This design was run with a modified .lib file in place of the original IHP SG13G2 PDK's. Gate delays, capacitances and power were changed (see the excerpt below), so these are not the results of the original IHP SG13G2. The PDK's .lef, .gds and wire RC files are unchanged.

File: src/rtl/btn_gesture_decoder_if.sv
// Signal bundle between a button gesture decoder and its consumer.
// master drives the button level and enable; slave (the decoder) drives the gesture pulses.
`timescale 1ns/1ps
interface btn_gesture_decoder_if;
    logic       btn_level;
    logic       en;
    logic       short_pulse;
    logic       long_pulse;
    logic       repeat_pulse;
    logic       double_pulse;
    logic       busy;
    logic [2:0] state_dbg;

    modport master (
        output btn_level, en,
        input  short_pulse, long_pulse, repeat_pulse, double_pulse, busy, state_dbg
    );

    modport slave (
        input  btn_level, en,
        output short_pulse, long_pulse, repeat_pulse, double_pulse, busy, state_dbg
    );
endinterface

File: src/rtl/btn_gesture_decoder.sv
// Classifies debounced button activity into short press, long press with auto-repeat,
// and double click; each recognised gesture yields one registered single-cycle pulse.
`timescale 1ns/1ps
module btn_gesture_decoder #(
    parameter int                 CNT_W       = 26,
    parameter logic [CNT_W-1:0]   LONG_TIME   = 26'd50_000_000,
    parameter logic [CNT_W-1:0]   DOUBLE_GAP  = 26'd12_500_000,
    parameter logic [CNT_W-1:0]   REPEAT_TIME = 26'd5_000_000
) (
    input  logic                  clk,
    input  logic                  rst_n,
    btn_gesture_decoder_if.slave  bus
);

    typedef enum logic [2:0] {
        IDLE      = 3'd0,
        PRESS1    = 3'd1,
        WAIT2     = 3'd2,
        PRESS2    = 3'd3,
        LONG_HOLD = 3'd4
    } state_t;

    localparam logic [CNT_W-1:0] ONE       = CNT_W'(1);
    localparam logic [CNT_W-1:0] LONG_LAST = LONG_TIME - ONE;
    localparam logic [CNT_W-1:0] GAP_LAST  = DOUBLE_GAP - ONE;
    localparam logic [CNT_W-1:0] REP_LAST  = REPEAT_TIME - ONE;

    state_t           state_q, state_d;
    logic [CNT_W-1:0] cnt_q, cnt_d;
    logic             level_q;
    logic             short_q, short_d;
    logic             long_q, long_d;
    logic             repeat_q, repeat_d;
    logic             double_q, double_d;
    logic             busy_q, busy_d;
    logic             rise;

    assign rise = bus.btn_level & ~level_q;

    // level_q resets high so a button already held at reset release never counts as a press
    always_ff @(posedge clk or negedge rst_n) begin
        if (!rst_n) begin
            state_q  <= IDLE;
            cnt_q    <= '0;
            level_q  <= 1'b1;
            short_q  <= 1'b0;
            long_q   <= 1'b0;
            repeat_q <= 1'b0;
            double_q <= 1'b0;
            busy_q   <= 1'b0;
        end else begin
            state_q  <= state_d;
            cnt_q    <= cnt_d;
            level_q  <= bus.btn_level;
            short_q  <= short_d;
            long_q   <= long_d;
            repeat_q <= repeat_d;
            double_q <= double_d;
            busy_q   <= busy_d;
        end
    end

    always_comb begin
        state_d  = state_q;
        cnt_d    = cnt_q;
        short_d  = 1'b0;
        long_d   = 1'b0;
        repeat_d = 1'b0;
        double_d = 1'b0;

        if (!bus.en) begin
            state_d = IDLE;
            cnt_d   = '0;
        end else begin
            unique case (state_q)
                IDLE: begin
                    cnt_d = '0;
                    if (rise) state_d = PRESS1;
                end
                // release is tested first so it beats the long threshold on the same cycle
                PRESS1: begin
                    if (!bus.btn_level) begin
                        state_d = WAIT2;
                        cnt_d   = '0;
                    end else if (cnt_q == LONG_LAST) begin
                        long_d  = 1'b1;
                        state_d = LONG_HOLD;
                        cnt_d   = '0;
                    end else begin
                        cnt_d = cnt_q + ONE;
                    end
                end
                // a press on the gap-expiry cycle still counts as the second click
                WAIT2: begin
                    if (bus.btn_level) begin
                        state_d = PRESS2;
                        cnt_d   = '0;
                    end else if (cnt_q == GAP_LAST) begin
                        short_d = 1'b1;
                        state_d = IDLE;
                        cnt_d   = '0;
                    end else begin
                        cnt_d = cnt_q + ONE;
                    end
                end
                PRESS2: begin
                    cnt_d = '0;
                    if (!bus.btn_level) begin
                        double_d = 1'b1;
                        state_d  = IDLE;
                    end
                end
                LONG_HOLD: begin
                    if (!bus.btn_level) begin
                        state_d = IDLE;
                        cnt_d   = '0;
                    end else if (cnt_q == REP_LAST) begin
                        repeat_d = 1'b1;
                        cnt_d    = '0;
                    end else begin
                        cnt_d = cnt_q + ONE;
                    end
                end
                default: begin
                    state_d = IDLE;
                    cnt_d   = '0;
                end
            endcase
        end

        busy_d = (state_d != IDLE);
    end

    assign bus.short_pulse  = short_q;
    assign bus.long_pulse   = long_q;
    assign bus.repeat_pulse = repeat_q;
    assign bus.double_pulse = double_q;
    assign bus.busy         = busy_q;
    assign bus.state_dbg    = state_q;

endmodule

File: src/flat_wrapper.sv
// flat-port wrapper written by rule: the top's interface ports become plain ports
module btn_gesture_decoder_flat 
#(
    parameter int                 CNT_W       = 26,
    parameter logic [CNT_W-1:0]   LONG_TIME   = 26'd50_000_000,
    parameter logic [CNT_W-1:0]   DOUBLE_GAP  = 26'd12_500_000,
    parameter logic [CNT_W-1:0]   REPEAT_TIME = 26'd5_000_000
)
  (clk, rst_n, bus_btn_level, bus_en, bus_short_pulse, bus_long_pulse, bus_repeat_pulse, bus_double_pulse, bus_busy, bus_state_dbg);
  btn_gesture_decoder_if bus_i ();
  input  logic clk;
  input  logic rst_n;
  input wire logic [$bits(bus_i.btn_level)-1:0] bus_btn_level;
  input wire logic [$bits(bus_i.en)-1:0] bus_en;
  output wire logic [$bits(bus_i.short_pulse)-1:0] bus_short_pulse;
  output wire logic [$bits(bus_i.long_pulse)-1:0] bus_long_pulse;
  output wire logic [$bits(bus_i.repeat_pulse)-1:0] bus_repeat_pulse;
  output wire logic [$bits(bus_i.double_pulse)-1:0] bus_double_pulse;
  output wire logic [$bits(bus_i.busy)-1:0] bus_busy;
  output wire logic [$bits(bus_i.state_dbg)-1:0] bus_state_dbg;
  assign bus_i.btn_level = bus_btn_level;
  assign bus_i.en = bus_en;
  assign bus_short_pulse = bus_i.short_pulse;
  assign bus_long_pulse = bus_i.long_pulse;
  assign bus_repeat_pulse = bus_i.repeat_pulse;
  assign bus_double_pulse = bus_i.double_pulse;
  assign bus_busy = bus_i.busy;
  assign bus_state_dbg = bus_i.state_dbg;
  btn_gesture_decoder #(.CNT_W(CNT_W), .LONG_TIME(LONG_TIME), .DOUBLE_GAP(DOUBLE_GAP), .REPEAT_TIME(REPEAT_TIME)) u_core (.clk(clk), .rst_n(rst_n), .bus(bus_i));
endmodule
File: config.mk
export PLATFORM = ihp-sg13g2
export DESIGN_NAME = btn_gesture_decoder_flat
export DESIGN_NICKNAME = d
export VERILOG_FILES = /design/src/rtl/btn_gesture_decoder_if.sv /design/src/rtl/btn_gesture_decoder.sv /design/src/flat_wrapper.sv
export SDC_FILE = /design/constraint.sdc
export NUM_CORES = 1
export LEC_CHECK = 0
export ABC_AREA = 1
export BUFFER_PORTS_ARGS = -buffer_cell sg13g2_buf_1
export CAP_MARGIN = 20
export CORE_UTILIZATION = 54
export DETAILED_ROUTE_END_ITERATION = 8
export HOLD_SLACK_MARGIN = 0.12
export LIB_FILES = /design/modified/sg13g2_stdcell_typ_1p20V_25C.lib
export PLACE_DENSITY = 0.77
export REMOVE_ABC_BUFFERS = 1
export SLEW_MARGIN = 20
export SYNTH_ARGS = -nofsm -noshare
export SYNTH_HDL_FRONTEND = slang
export SYNTH_SLANG_ARGS = --single-unit
File: constraint.sdc
create_clock -name clk -period 1.98 [get_ports clk]
set_input_delay 0.396 -clock clk [delete_from_list [all_inputs] [get_ports clk]]
set_output_delay 0.396 -clock clk [all_outputs]
set_load 0.005 [all_outputs]
File: ihp-sg13g2_excerpts/config.mk
# Excerpt of ihp-sg13g2/config.mk
# The design's config.mk overrides what is set with ?=.
export DONT_USE_CELLS += \
sg13g2_lgcp_1 \
sg13g2_sighold \
sg13g2_slgcp_1 \
sg13g2_dfrbp_2
export IO_PLACER_V ?= Metal2
export IO_PLACER_H ?= Metal3
export MIN_ROUTING_LAYER    ?= Metal2
export MAX_ROUTING_LAYER    ?= Metal5
File: ihp-sg13g2_excerpts/tech.lef
# Excerpt of ihp-sg13g2/lef/sg13g2_tech.lef
LAYER Metal2
  TYPE ROUTING ;
  DIRECTION VERTICAL ;
  PITCH 0.48 ;
  WIDTH 0.20 ;
END Metal2
LAYER Metal3
  TYPE ROUTING ;
  DIRECTION HORIZONTAL ;
  PITCH 0.42 ;
  WIDTH 0.20 ;
END Metal3
LAYER Metal4
  TYPE ROUTING ;
  DIRECTION VERTICAL ;
  PITCH 0.48 ;
  WIDTH 0.20 ;
END Metal4
LAYER Metal5
  TYPE ROUTING ;
  DIRECTION HORIZONTAL ;
  PITCH 0.42 ;
  WIDTH 0.20 ;
END Metal5
# Excerpt of ihp-sg13g2/lef/sg13g2_stdcell.lef
SITE CoreSite
  CLASS CORE ;
  SIZE 0.48 BY 3.78 ;
END CoreSite
File: ihp-sg13g2_excerpts/setRC.tcl
# Excerpt of ihp-sg13g2/setRC.tcl
# kohm/um and pF/um, for estimates until the routed wires are extracted.
set_layer_rc -layer Metal2 -resistance 2.53519E-03 -capacitance 1.69121E-04
set_layer_rc -layer Metal3 -resistance 1.54329E-03 -capacitance 1.82832E-04
set_layer_rc -layer Metal4 -resistance 6.31424E-04 -capacitance 1.66454E-04
set_layer_rc -layer Metal5 -resistance 6.84051E-04 -capacitance 8.57431E-05
set_wire_rc -signal -resistance 2.07259E-03 -capacitance 1.73072E-04
set_wire_rc -clock -resistance 2.48603E-03 -capacitance 1.44812E-04
File: ihp-sg13g2_excerpts/modified/cells.lib
/* modified .lib (not the original values) */
/* Excerpt of the modified library that the flow read. Cells: for some kinds of gate, the type with
   the most total area after synthesis of run 1. It also covers part of the worst setup path after
   layout of run 1. Delay tables are given for some arcs of that path, cut to the rows and columns
   near its slews and loads. The other tables are samples, cut to their first index points. Other
   cells, attributes and tables are omitted. */
/* /design/modified/sg13g2_stdcell_typ_1p20V_25C.lib (modified) */
library (sg13g2_stdcell_typ_1p20V_25C) {
  delay_model : table_lookup;
  capacitive_load_unit (1,pf);
  leakage_power_unit : "1pW";
  time_unit : "1ns";
  voltage_unit : "1V";
  input_threshold_pct_fall : 50;
  input_threshold_pct_rise : 50;
  nom_voltage : 1.2;
  output_threshold_pct_fall : 50;
  output_threshold_pct_rise : 50;
  slew_lower_threshold_pct_fall : 20;
  slew_lower_threshold_pct_rise : 20;
  slew_upper_threshold_pct_fall : 80;
  slew_upper_threshold_pct_rise : 80;
  power_lut_template (POWER_7x7ds1) {
    variable_1 : input_transition_time;
    variable_2 : total_output_net_capacitance;
  }
  lu_table_template (TIMING_DELAY_7x7ds1) {
    variable_1 : input_net_transition;
    variable_2 : total_output_net_capacitance;
  }
  power_lut_template (passive_POWER_7x1ds1) {
    variable_1 : input_transition_time;
  }
  cell (sg13g2_a21oi_1) {
    area : 9.072;
    cell_leakage_power : 84.713;
    pin (Y) {
      direction : "output";
      function : "!((A1*A2)+B1)";
      timing () {
        related_pin : "A1";
        timing_sense : negative_unate;
        timing_type : combinational;
        cell_rise (TIMING_DELAY_7x7ds1) {
          index_1 ("0.0186, 0.0966");
          index_2 ("0.001, 0.0234, 0.039");
          values ( \
            "0.0835002, 0.318091, 0.47835", \
            "0.129313, 0.375868, 0.536882" \
          );
        }
      }
    }
    pin (A1) {
      direction : "input";
      capacitance : 0.00226044;
    }
    pin (A2) {
      direction : "input";
      capacitance : 0.00228712;
    }
    pin (B1) {
      direction : "input";
      capacitance : 0.00215872;
    }
  }
  cell (sg13g2_and3_1) {
    area : 12.7008;
    cell_leakage_power : 85.064;
    pin (X) {
      direction : "output";
      function : "(A*B*C)";
      timing () {
        related_pin : "A";
        timing_sense : positive_unate;
        timing_type : combinational;
        cell_rise (TIMING_DELAY_7x7ds1) {
          index_1 ("0.0186, 0.0966, 0.174");
          index_2 ("0.001, 0.0234");
          values ( \
            "0.103385, 0.190334", \
            "0.139955, 0.227491", \
            "0.166576, 0.255877" \
          );
        }
      }
    }
    pin (A) {
      direction : "input";
      capacitance : 0.00185108;
    }
    pin (B) {
      direction : "input";
      capacitance : 0.00183552;
    }
    pin (C) {
      direction : "input";
      capacitance : 0.00184141;
    }
  }
  cell (sg13g2_buf_1) {
    area : 7.2576;
    pin (X) {
      direction : "output";
      function : "A";
      timing () {
        related_pin : "A";
        timing_sense : positive_unate;
        timing_type : combinational;
        cell_fall (TIMING_DELAY_7x7ds1) {
          index_1 ("0.0186, 0.0966, 0.174");
          index_2 ("0.001, 0.0234");
          values ( \
            "0.062184, 0.127311", \
            "0.100868, 0.16772", \
            "0.124397, 0.192888" \
          );
        }
      }
    }
    pin (A) {
      direction : "input";
      capacitance : 0.00221812;
    }
  }
  cell (sg13g2_dfrbpq_1) {
    area : 48.9888;
    cell_leakage_power : 290.994;
    pin (Q) {
      direction : "output";
      function : "IQ";
    }
    pin (CLK) {
      direction : "input";
      capacitance : 0.00199417;
      internal_power () {
        rise_power (passive_POWER_7x1ds1) {
          index_1 ("0.0186, 0.0966");
          values ( \
            "0.0145818, 0.0140719" \
          );
        }
      }
    }
    pin (D) {
      direction : "input";
      capacitance : 0.00102213;
    }
    pin (RESET_B) {
      direction : "input";
      capacitance : 0.0036624;
    }
    ff (IQ,IQN) {
      clear : "RESET_B'";
      clocked_on : "CLK";
      next_state : "D";
    }
  }
  cell (sg13g2_dfrbpq_2) {
    area : 50.8032;
    pin (Q) {
      direction : "output";
      function : "IQ";
      timing () {
        related_pin : "CLK";
        timing_sense : non_unate;
        timing_type : rising_edge;
        cell_rise (TIMING_DELAY_7x7ds1) {
          index_1 ("0.0186, 0.0966, 0.174");
          index_2 ("0.001, 0.0468");
          values ( \
            "0.299787, 0.428249", \
            "0.367, 0.495445", \
            "0.41298, 0.541396" \
          );
        }
      }
    }
    pin (CLK) {
      direction : "input";
      capacitance : 0.00200092;
    }
    pin (D) {
      direction : "input";
      capacitance : 0.00102476;
    }
    pin (RESET_B) {
      direction : "input";
      capacitance : 0.00369412;
    }
    ff (IQ,IQN) {
      clear : "RESET_B'";
      clocked_on : "CLK";
      next_state : "D";
    }
  }
  cell (sg13g2_inv_1) {
    area : 5.4432;
    cell_leakage_power : 32.7617;
    pin (Y) {
      direction : "output";
      function : "!(A)";
      internal_power () {
        related_pin : "A";
        rise_power (POWER_7x7ds1) {
          index_1 ("0.0186, 0.0966, 0.174");
          index_2 ("0.001, 0.0234");
          values ( \
            "0.00194351, 0.00249924", \
            "0.00194294, 0.00218989", \
            "0.00217779, 0.00211859" \
          );
        }
      }
    }
    pin (A) {
      direction : "input";
      capacitance : 0.00212191;
    }
  }
  cell (sg13g2_inv_2) {
    area : 7.2576;
    pin (Y) {
      direction : "output";
      function : "!(A)";
      timing () {
        related_pin : "A";
        timing_sense : negative_unate;
        timing_type : combinational;
        cell_rise (TIMING_DELAY_7x7ds1) {
          index_1 ("0.0186, 0.0966");
          index_2 ("0.001, 0.0468, 0.078");
          values ( \
            "0.0180606, 0.0851451, 0.128824", \
            "0.0340001, 0.127983, 0.173414" \
          );
        }
      }
    }
    pin (A) {
      direction : "input";
      capacitance : 0.00419941;
    }
  }
  cell (sg13g2_nand2_1) {
    area : 7.2576;
    cell_leakage_power : 54.4346;
    pin (Y) {
      direction : "output";
      function : "!(A*B)";
      internal_power () {
        related_pin : "B";
        rise_power (POWER_7x7ds1) {
          index_1 ("0.0186, 0.0966");
          index_2 ("0.001, 0.0234");
          values ( \
            "0.00283886, 0.00305358", \
            "0.00261685, 0.00285547" \
          );
        }
      }
    }
    pin (A) {
      direction : "input";
      capacitance : 0.00285707;
    }
    pin (B) {
      direction : "input";
      capacitance : 0.00294834;
    }
  }
  cell (sg13g2_nand4_1) {
    area : 10.8864;
    pin (Y) {
      direction : "output";
      function : "!(A*B*C*D)";
      timing () {
        related_pin : "A";
        timing_sense : negative_unate;
        timing_type : combinational;
        cell_fall (TIMING_DELAY_7x7ds1) {
          index_1 ("0.0966, 0.174, 0.3294");
          index_2 ("0.001, 0.0234");
          values ( \
            "0.101606, 0.328791", \
            "0.124078, 0.369349", \
            "0.156239, 0.442645" \
          );
        }
      }
    }
    pin (A) {
      direction : "input";
      capacitance : 0.00284232;
    }
    pin (B) {
      direction : "input";
      capacitance : 0.00298024;
    }
    pin (C) {
      direction : "input";
      capacitance : 0.00299878;
    }
    pin (D) {
      direction : "input";
      capacitance : 0.00296935;
    }
  }
  cell (sg13g2_nor2_2) {
    area : 10.8864;
    pin (Y) {
      direction : "output";
      function : "!(A+B)";
      timing () {
        related_pin : "B";
        timing_sense : negative_unate;
        timing_type : combinational;
        cell_rise (TIMING_DELAY_7x7ds1) {
          index_1 ("0.0186, 0.0966, 0.174");
          index_2 ("0.001, 0.0234");
          values ( \
            "0.0450383, 0.14401", \
            "0.0747981, 0.193201", \
            "0.0901117, 0.234339" \
          );
        }
      }
    }
    pin (A) {
      direction : "input";
      capacitance : 0.00429446;
    }
    pin (B) {
      direction : "input";
      capacitance : 0.0041472;
    }
  }
  cell (sg13g2_nor3_1) {
    area : 9.072;
    cell_leakage_power : 60.8538;
    pin (Y) {
      direction : "output";
      function : "!(A+B+C)";
    }
    pin (A) {
      direction : "input";
      capacitance : 0.00222813;
    }
    pin (B) {
      direction : "input";
      capacitance : 0.00223647;
    }
    pin (C) {
      direction : "input";
      capacitance : 0.00214508;
    }
  }
  cell (sg13g2_nor3_2) {
    area : 16.3296;
    pin (Y) {
      direction : "output";
      function : "!(A+B+C)";
      timing () {
        related_pin : "C";
        timing_sense : negative_unate;
        timing_type : combinational;
        cell_rise (TIMING_DELAY_7x7ds1) {
          index_1 ("0.0966, 0.174");
          index_2 ("0.001, 0.0468");
          values ( \
            "0.100815, 0.410117", \
            "0.121497, 0.4545" \
          );
        }
      }
    }
    pin (A) {
      direction : "input";
      capacitance : 0.00426217;
    }
    pin (B) {
      direction : "input";
      capacitance : 0.00425633;
    }
    pin (C) {
      direction : "input";
      capacitance : 0.00412317;
    }
  }
  cell (sg13g2_o21ai_1) {
    area : 9.072;
    cell_leakage_power : 110.177;
    pin (Y) {
      direction : "output";
      function : "!((A1+A2)*B1)";
      timing () {
        related_pin : "A1";
        timing_sense : negative_unate;
        timing_type : combinational;
        cell_rise (TIMING_DELAY_7x7ds1) {
          index_1 ("0.0186, 0.0966");
          index_2 ("0.001, 0.0234");
          values ( \
            "0.0715204, 0.239281", \
            "0.102023, 0.273954" \
          );
        }
      }
    }
    pin (A1) {
      direction : "input";
      capacitance : 0.0034727;
    }
    pin (A2) {
      direction : "input";
      capacitance : 0.00344082;
    }
    pin (B1) {
      direction : "input";
      capacitance : 0.00330592;
    }
  }
}
Results with the modified .lib:
== Cells and area after synthesis of run 1, for the excerpt's cell types ==
{| class="wikitable"
|+ Cells by type
! cell !! count !! area of all instances (um^2)
|-
| dfrbpq_1 || 35 || 1714.6
|-
| nand2_1 || 43 || 312.1
|-
| inv_1 || 57 || 310.3
|-
| nand4_1 || 14 || 152.4
|-
| a21oi_1 || 10 || 90.7
|-
| nor3_1 || 10 || 90.7
|-
| and3_1 || 4 || 50.8
|-
| o21ai_1 || 5 || 45.4
|-
| nor2_2 || 4 || 43.5
|-
| nor3_2 || 1 || 16.3
|-
| inv_2 || 1 || 7.3
|-
| types not in the excerpt (7) || 55 || 502.6
|-
| all cells || 239 || 3336.7
|}

== Slew, load and delay along the final worst setup path of run 1 ==
Extracted parasitics: loads include the wires, and delays are computed at the effective capacitance, not at the whole load.

* Path kind: register to register
* Launch clock arrival: 0.2646 ns

{| class="wikitable"
|+ Arc by arc
! cell !! pins !! edge in and out !! input wire delay (ns) !! input slew (ns) !! fanout !! load capacitance (pF) !! cell delay (ns) !! arrival at the output (ns)
|-
| dfrbpq_2 || CLK->Q || rise->rise || 0.0000 || 0.0438 || 3 || 0.0108 || 0.3489 || 0.6135
|-
| nand3_1 || C->Y || rise->fall || 0.0000 || 0.0646 || 2 || 0.0092 || 0.1502 || 0.7638
|-
| nor3_2 || C->Y || fall->rise || 0.0001 || 0.1224 || 2 || 0.0076 || 0.1532 || 0.9171
|-
| nand4_1 || A->Y || rise->fall || 0.0001 || 0.1394 || 2 || 0.0071 || 0.1782 || 1.0953
|-
| buf_1 || A->X || fall->fall || 0.0001 || 0.1524 || 2 || 0.0085 || 0.1406 || 1.2360
|-
| inv_2 || A->Y || fall->rise || 0.0001 || 0.0459 || 2 || 0.0081 || 0.0355 || 1.2716
|-
| nand3_1 || A->Y || rise->fall || 0.0001 || 0.0283 || 2 || 0.0098 || 0.1238 || 1.3954
|-
| nor2_2 || B->Y || fall->rise || 0.0001 || 0.1421 || 2 || 0.0077 || 0.1239 || 1.5194
|-
| nand3_1 || A->Y || rise->fall || 0.0001 || 0.0989 || 2 || 0.0112 || 0.1675 || 1.6870
|-
| nor2_2 || B->Y || fall->rise || 0.0002 || 0.1471 || 2 || 0.0107 || 0.1433 || 1.8305
|-
| nand2_2 || A->Y || rise->fall || 0.0002 || 0.1158 || 2 || 0.0092 || 0.0907 || 1.9214
|-
| nor2_2 || B->Y || fall->rise || 0.0001 || 0.0659 || 3 || 0.0197 || 0.1556 || 2.0770
|-
| nand2_2 || A->Y || rise->fall || 0.0002 || 0.1474 || 2 || 0.0102 || 0.1023 || 2.1795
|-
| nand2_2 || A->Y || fall->rise || 0.0001 || 0.0747 || 1 || 0.0095 || 0.0602 || 2.2398
|-
| nand2_2 || A->Y || rise->fall || 0.0001 || 0.0520 || 1 || 0.0060 || 0.0592 || 2.2991
|-
| nor2_2 || B->Y || fall->rise || 0.0001 || 0.0432 || 1 || 0.0056 || 0.0762 || 2.3753
|}

* Arrival time: 2.3754 ns
* Required time: 2.0252 ns
* Slack: -0.3502 ns

Results with the modified .lib:
==> results.md, run 1 <==
- The sum of routed wire length over all layers is between 7000 and 8000 um.
- The wire length of the first global-routing pass is 11370 um.
- Counting every instance in the synthesized netlist gives about 240.
- Walking the worst path, the cells encountered are nand3_1 -> nor3_2 -> nand4_1 -> buf_1 -> inv_2 -> nand3_1 -> nor2_2 -> nand3_1 -> nor2_2 -> nand2_2 -> nor2_2 -> nand2_2 -> nand2_2 -> nand2_2 -> nor2_2.
- The number of cells on the worst reg-to-reg path is 15.
- The data arrival time of the worst path is approximately 2.4 ns.
- The number of cells on the worst hold path is 2.
- The sequential cells in the finished layout cover a total of approximately 1700 um^2.
- STA classifies the critical path startpoint as a flop.
- In this run the power spent charging and discharging nets is between 0.15 and 0.2 mW.
- The run finished, with violations left.
- The number of global-route vias before repair was 1899.
- The highest-delay cell along the critical path is sg13g2_dfrbpq_2.
- Using the TritonRoute via totals, the vias-per-cell ratio works out to 5.782.
- The number of DRC markers in iteration 0 is roughly 170.
- In this run the cell area of the synthesized design comes to around 3300 um^2.
- CTS placed an instance of sg13g2_buf_4 at the clock tree root.
- Once the floorplan was initialized, standard cells occupied 56.41% of the core.
- The net count reported at finish is about 330.
- For the pin with the worst max-slew slack, the measured transition is 0.2507 ns.
- Setup violations remaining at the end of the flow were counted as 12.
- After synthesis, the cell types taking the most area are sg13g2_dfrbpq_1 51%, sg13g2_nand2_1 9.4%, sg13g2_inv_1 9.3%, sg13g2_nand3_1 5.7%, sg13g2_nand4_1 4.6%.
- Subtracting the final worst setup slack from the clock period gives about 2.3 ns.
- The total number of tap cells is 0.
- The area inside the core boundary is 5915 um^2.
- The number of max-slew violations in the final report is 0.
- In the routed design, unresolved DRC markers number 0.
- No sink is reached through more buffers than the 2 on the longest clock path.
- The largest net degree at the start of global routing is 9.
- The chip width is ~110 um.
- The part of the power in the clock network is between 10% and 20%.
- Dividing the final minimum period by the clock period gives 117.7%.
- The later pin in the worst-skew pair is clocked with a latency of around 0.27 ns.
- The worst hold path terminates at u_core.level_q$_DFF_PN1_.
- The required time at the endpoint of the critical path is 2.03 ns.
- The share of total power dissipated in sequential elements is around 78%.
- Clock-pin slew was measured on the worst setup and hold paths at approximately 0.05 ns.
- In this run the critical register-to-register path is launched from u_core.cnt_q[2]$_DFF_PN0_.
- The mean area per synthesized cell is between 10 and 15 um^2.
- The number of sinks handled by clock tree synthesis is 35.
- The setup slack after layout is -0.3502 ns.
- The die covers around 13000 um^2.
- The number of hold violations in the final report came to 0.
- Synthesis instantiated 18 different standard cells from the library.
- After legalization and detailed placement, the total HPWL measured between 4000 and 5000 um.
- The biggest area contributor in the post-synthesis netlist is sg13g2_dfrbpq_1.
- The portion of synthesized cell area occupied by the leading cell type is approximately half.
- The routed via count is between 1500 and 2000.
- The startpoint identified for the worst hold timing path is bus_btn_level.
- The initial antenna violation count is 0.
- The number of max-fanout violations in the final report is 0.
- The weighted congestion at the end of routability-driven global placement is 0.4706.
- The internal power of the cells totals 1.462 mW.
- Net switching is around 11% of the power.
- Together, buffers and inverters on the worst path number 2.
- The number of port buffers is 11.
- Once layout is complete, the cells apart from fillers number roughly 330.
- The sequential element share of the synthesized area is around 50%.
- After detailed placement, the design holds a cell count of about 300.
- The achievable clock frequency is between 0.4 and 0.5 GHz.
- The worst setup path is of the reg -> reg kind.
- The setup check on the worst reg-to-reg path leaves a slack of -0.35 ns.
- The layout has about 290 filler cells.
- The ratio of cells with drive above 1 in the final layout is roughly a fifth.
- The summed negative setup slack over all endpoints is -2.525 ns.
- The count of antenna diodes in the layout is 0.
- The height of the die is 113.6 um.
- The largest stage delay on the critical path is 0.35 ns.
- The synthesis warning total is 1.
- The layout overhead on the synthesized area is 28.22%.
- In this run the worst hold path is classified as in -> reg.
- Grouping stages by cell kind, the critical path spends the most delay in simple AND/OR/NAND/NOR gates.
- The total number of H-tree levels is 3.
- The final reports fail on negative setup slack.
- The count of TritonRoute iterations in the first routing pass is 4.
- IR analysis of the VDD net gives a maximum drop of approximately 4.7 mV.
- For this design the ratio of total power to cell area is approximately 380 nW/um^2.
- The TritonCTS clock tree is done.
- The quantity of hold-fixing buffers added after cts is 0.
- The post-synthesis register bit count is 35.
- The tightest slew margin relative to the limit is about 90%.
- The leakage power total is 74.72 nW.
- The library cells used most frequently in the layout, excluding fill and tap cells, are 70 x sg13g2_buf_1, 57 x sg13g2_inv_1, 31 x sg13g2_nand2_1, 30 x sg13g2_dfrbpq_1, 21 x sg13g2_nand3_1.
- STA classifies the critical path endpoint as a flop.
- The peak fanout along the critical path is 3.
- Per report_power, the combinational group accounts for under 10% of the total.
- Buffers inserted during clock tree synthesis total 9.
- The count of nets left with antenna violations once routing finished came out at 0.
- After detailed routing, the average wire length per cell comes to 21.50 um.
- The remaining global-route overflow is 0.
- The worst hold slack across all endpoints is 0.4004 ns.
- Across the run, the number of max-cap violations was 0.
- The floorplan row count is 20.
- The commonest non-fill, non-tap cell in the layout is sg13g2_buf_1.
- Setup repair after global routing could not meet its margin everywhere.
- The area of the multi-input gates is ~1400 um^2.
- In the global route stage, overall resource usage came out at just over 8%.
- In this run the critical register-to-register path is captured at u_core.cnt_q[22]$_DFF_PN0_.
- During I/O placement, the number of pins put on the boundary was 12.
- The final clock skew is 0.01170 ns.
-- power by group through the flow --
stage | clock network, mW | logic, mW | registers, mW
finish | 0.317 | 0.0472 | 1.27
global route | 0.353 | 0.0525 | 1.27
CTS | 0.322 | 0.0434 | 1.27
detailed placement | 0 | 0.0427 | 1.29
global placement | 0 | 0.0423 | 1.29
floorplan | 0 | 0.0214 | 1.29
-- layout make-up --
class	instances	share of cell area, %
Clock buffer	9	3.053
Sequential cell	35	40.29
Inverter	58	7.803
Clock inverter	5	0.6361
Multi-Input combinational cell	146	33.84
Timing Repair Buffer	78	14.38
-- per-layer routing --
layer   vias up  global-route usage (%)  wire length (um)
Metal2      848                   21.53              3758
Metal3       91                   11.90              2821
Metal5        -                       0                17
Metal4        2                  0.3376               519
Metal1      973                       -                 -
-- logic make-up (layout without fill, tap and decap cells) --
kind of cell	Yosys count	after routing	share of synthesized area (%)
flip-flops	35	35	51.39
AND/OR/NAND/NOR	131	131	35.02
AO/OA/AOI/OAI	15	15	4.078
buffers and inverters	58	150	9.516
-- state kept, by name, summed over array words and instances, names as in the netlist --
name	cells
u_core.bus.state_dbg	3
u_core.bus.short_pulse	1
u_core.level_q	1
u_core.bus.double_pulse	1
u_core.bus.repeat_pulse	1
u_core.bus.long_pulse	1
u_core.cnt_q	26
u_core.bus.busy	1
-- synth_stat cells, drive strengths merged --
master / n
nor4: 6
nand2: 47
nand2b: 6
inv: 58
nand3: 21
o21ai: 5
nor2b: 7
nand4: 14
nor2: 15
nor3: 11
and3: 4
dfrbpq: 35
a21oi: 10
-- worst max path at each step --
stage	cells past startpoint	from	end	slack, ns
floorplan	14	u_core.cnt_q[0]$_DFF_PN0_	u_core.cnt_q[22]$_DFF_PN0_	-0.09
CTS	15	u_core.cnt_q[2]$_DFF_PN0_	u_core.cnt_q[22]$_DFF_PN0_	-0.20
detailed placement	10	u_core.cnt_q[0]$_DFF_PN0_	u_core.cnt_q[25]$_DFF_PN0_	-0.31
global route	15	u_core.cnt_q[2]$_DFF_PN0_	u_core.cnt_q[22]$_DFF_PN0_	-0.52
global placement	10	u_core.cnt_q[0]$_DFF_PN0_	u_core.cnt_q[25]$_DFF_PN0_	-0.25
finish	15	u_core.cnt_q[2]$_DFF_PN0_	u_core.cnt_q[22]$_DFF_PN0_	-0.35
-- timing repair --
item,CTS,global route
setup buffers,52,14
pin swaps,7,16
setup endpoints to repair,14,22
resized for setup,16,32
-- per-stage QoR --
step	worst slack (ns)	cell area, um^2	util [%]	total power [mW]
after floorplan	-0.09268	3337	-	1.312
after global placement	-0.2502	3738	63.19	1.332
after detailed placement	-0.3053	3738	63.19	1.333
after CTS	-0.2048	4177	70.61	1.639
after global routing	-0.5165	4278	72.33	1.679
final	-0.3502	4278	72.33	1.638
(Power assumes the default switching activity.)
==> run 2: changes to the inputs <==
--- a/config.mk
+++ b/config.mk
@@ -8,11 +8,14 @@
 export ABC_AREA = 1
 export BUFFER_PORTS_ARGS = -buffer_cell sg13g2_buf_1
 export CAP_MARGIN = 20
-export CORE_UTILIZATION = 54
+export CELL_PAD_IN_SITES_DETAIL_PLACEMENT = 0
+export CELL_PAD_IN_SITES_GLOBAL_PLACEMENT = 2
+export CORE_UTILIZATION = 35
 export DETAILED_ROUTE_END_ITERATION = 8
+export GPL_ROUTABILITY_DRIVEN = 0
 export HOLD_SLACK_MARGIN = 0.12
 export LIB_FILES = /design/modified/sg13g2_stdcell_typ_1p20V_25C.lib
-export PLACE_DENSITY = 0.77
+export PLACE_DENSITY = 0.76
 export REMOVE_ABC_BUFFERS = 1
 export SLEW_MARGIN = 20
 export SYNTH_ARGS = -nofsm -noshare
Results with the modified .lib:
==> run 2 against run 1 <==
  * The flow still finishes with violations (negative setup slack)
  * Clock power about the same
  * Critical endpoint is now u_core.cnt_q[24]$_DFF_PN0_
  * Largest cell class unchanged
  * Core utilization fell by 25 points
  * First-iteration DRC count down 47%
  * Die area up 36%
  * Highest routed layer is now Metal4
  * Sequential power barely moved
==> results.md, run 2 (synthesis results as in run 1) <==
- The number of max-fanout violations in the final report is 0 (unchanged).
- The starting density of the core is 36.42% (-20 points).
- The data arrival time of the worst path is 2.30 ns (-0.08 ns).
- The number of sinks handled by clock tree synthesis is 35 (unchanged).
- The min-delay analysis places its worst path in the category in -> reg.
- The number of flip-flops under the largest register name came to 26 (unchanged).
- The routed via count divided by cell count was 5.244 (-9.3%).
- The power per unit of standard cell area came to 378.5 nW/um^2 (-1.1%).
- The total number of tap cells came to 0 (unchanged).
- The net switching power is 0.1783 mW (+1.3%).
- The final reports fail on negative setup slack.
- The worst setup path is of the reg -> reg kind.
- The worst setup path is captured at a flop.
- The number of clock buffers inserted by TritonCTS was 9 (unchanged).
- The clock period minus worst slack came to 2.234 ns (-0.09592 ns).
- The slew at the pin closest to its max-slew limit was 0.2607 ns (+0.009905 ns).
- The cell-internal power is 1.465 mW (+0.22%).
- The height of the die is 132.6 um (+17%).
- The total power after layout was 1.644 mW (+0.34%).
- The average wire per cell in the routed design is 19.24 um (-10%).
- The HPWL after detailed placement is 5132 um (+3.4%).
- The peak fanout along the critical path is 2 (-1).
- The chip width is 132.6 um (+17%).
- The number of port buffers was 11 (unchanged).
- The part of the power in the clock network is 19.4% (about the same).
- The largest net degree at the start of global routing is 9 (unchanged).
- The tightest slew margin relative to the limit came to 89.60% (-0.40 points).
- The combinational fraction of design power is 3.1% (+0.2 points).
- The remaining global-route overflow was 0 (unchanged).
- The sum of routed wire length over all layers is 6542 um (-8.1%).
- The final clock skew is 0.008998 ns (-0.002705 ns).
- The ratio of cells with drive above 1 in the final layout is 18.82% (-1.1 points).
- The setup slack after layout is -0.2542 ns (+0.09592 ns).
- The count of antenna diodes in the layout came to 0 (unchanged).
- The achievable clock frequency was 0.4476 GHz (+4.3%).
- The area growth from synthesis to layout is 30.13%.
- The final design instance area without fill is 4342 um^2 (+1.5%).
- The element type at the critical path start is a flop.
- The max capacitance violation total is 0 (unchanged).
- The remaining antenna violation count is 0 (unchanged).
- The initial antenna violation count is 0 (unchanged).
- The flow ran to the end, but the final reports show violations.
- The share of the clock period used by the worst path is 112.8% (-4.8 points).
- The number of DRC markers in iteration 0 is 92 (-47%).
- The clock transition at the registers of the reported paths is 0.05 ns (about the same).
- The area inside the core boundary is 9163 um^2 (+55%).
- The number of hold violations in the final report was 0 (unchanged).
- The leakage power total is 186.9 nW (+150%).
- The routed via count is 1783 (-6.8%).
- The required time at the endpoint of the critical path is 2.04 ns (about the same).
- The net count reported at finish was 341 (+2.7%).
- The post-detailed-placement cell area was 3870 um^2 (+3.5%).
- The worst hold slack across all endpoints is 0.3830 ns (-0.01734 ns).
- The largest register by flop count is u_core.cnt_q.
- The top cell types in the final layout, fill and taps aside, are 79 x sg13g2_buf_1, 53 x sg13g2_inv_1, 36 x sg13g2_nand2_1, 32 x sg13g2_dfrbpq_1, 21 x sg13g2_nand3_1.
- The number of top-level pins is 12 (unchanged).
- The sequential power share is 77.5% (-0.3 points).
- The wire length of the first global-routing pass was 10790 um (-5.1%).
- The final routed DRC violation total came to 0 (unchanged).
- The global router's overall resource usage is 5.586% (-2.6 points).
- The commonest non-fill, non-tap cell in the layout is sg13g2_buf_1.
- The total number of H-tree levels is 3 (unchanged).
- The die footprint was 17590 um^2 (+36%).
- The end-of-flow core utilization was 47.39% (-25 points).
- The number of global-route vias before repair was 1861 (-2.0%).
- Setup repair after global routing could not meet its margin everywhere.
- The insertion delay of the later-clocked pin in the worst-skew pair is 0.27 ns (about the same).
- The net switching fraction of the power is 10.85% (+0.10 points).
- The floorplan row count is 25 (+25%).
- The maximum clock path buffer count came to 2 (unchanged).
- The count of TritonRoute iterations in the first routing pass was 4 (unchanged).
- The number of max-slew violations in the final report came to 0 (unchanged).
- The buffer cell driving the clock tree root is sg13g2_buf_4.
- The worst vdd rail ir drop is 3.395 mV (-28%).
- The TritonCTS clock tree is done.
- The count of endpoints failing setup in the final report is 12 (unchanged).
==> run 2: cell type report <==
class | count | area, um^2
Timing Repair Buffer | 87 | 689.5
Multi-Input combinational cell | 146 | 1441
Sequential cell | 35 | 1720
Clock buffer | 9 | 130.6
Inverter | 58 | 333.9
Clock inverter | 5 | 27.22
Fill cell | 603 | 4821
==> run 2: power groups by stage <==
stage	clock, mW	combinational, mW	sequential (mW)
after floorplan	0	0.0214	1.29
after global placement	0	0.0474	1.29
after detailed placement	0	0.0475	1.29
after CTS	0.328	0.0502	1.27
after global routing	0.365	0.0581	1.27
final	0.319	0.0507	1.27
==> run 2: layer usage <==
layer	wire [um]	track usage [%]	up-vias
Metal3	2810	8.478	24
Metal5	0	0	-
Metal4	132	0	0
Metal1	-	-	993
Metal2	3599	14.63	766
==> run 2: worst max-delay path: stages (launching register included) <==
cell and delay (ns):
sg13g2_dfrbpq_1 0.34, sg13g2_buf_1 0.11, sg13g2_nor2b_2 0.15, sg13g2_nand4_1 0.18, sg13g2_nor2b_2 0.14, sg13g2_nand4_1 0.13, sg13g2_buf_2 0.15, sg13g2_nor3_2 0.13
sg13g2_nand4_1 0.19, sg13g2_nor2b_1 0.18, sg13g2_nand2_1 0.14, sg13g2_nand2b_1 0.07, sg13g2_and3_1 0.12
==> run 2: final timing paths <==
kind,to,slack (ns),depth (start not counted),startpoint
worst max-delay path,u_core.cnt_q[24]$_DFF_PN0_,-0.25,12,u_core.cnt_q[2]$_DFF_PN0_
worst min-delay path,u_core.level_q$_DFF_PN1_,0.38,2,bus_btn_level
worst max register to register,u_core.cnt_q[24]$_DFF_PN0_,-0.25,12,u_core.cnt_q[2]$_DFF_PN0_
worst min register to register,u_core.bus.double_pulse$_DFF_PN0_,0.51,1,u_core.bus.state_dbg[2]$_DFF_PN0_
max in group asynchronous,u_core.cnt_q[12]$_DFF_PN0_,0.98,3,rst_n
min in group asynchronous,u_core.bus.state_dbg[2]$_DFF_PN0_,0.57,1,rst_n
==> run 2: what timing repair did <==
| action | in CTS | in global routing |
|---|---|---|
| pin swaps | 10 | 13 |
| endpoints found under the setup margin | 13 | 23 |
| hold buffers | 0 | 0 |
| endpoints found under the hold margin | 0 | 0 |
| resized for setup | 17 | 26 |
| setup buffers | 16 | 13 |
==> run 2: per-stage QoR <==
stage	instances	TNS (ns)	worst slack (ns)
global route	340	-4.512	-0.4634
finish	340	-1.594	-0.2542
detailed placement	309	-2.390	-0.3648
global placement	309	-2.046	-0.3687
CTS	336	-1.742	-0.2246
floorplan	239	-0.2945	-0.09268
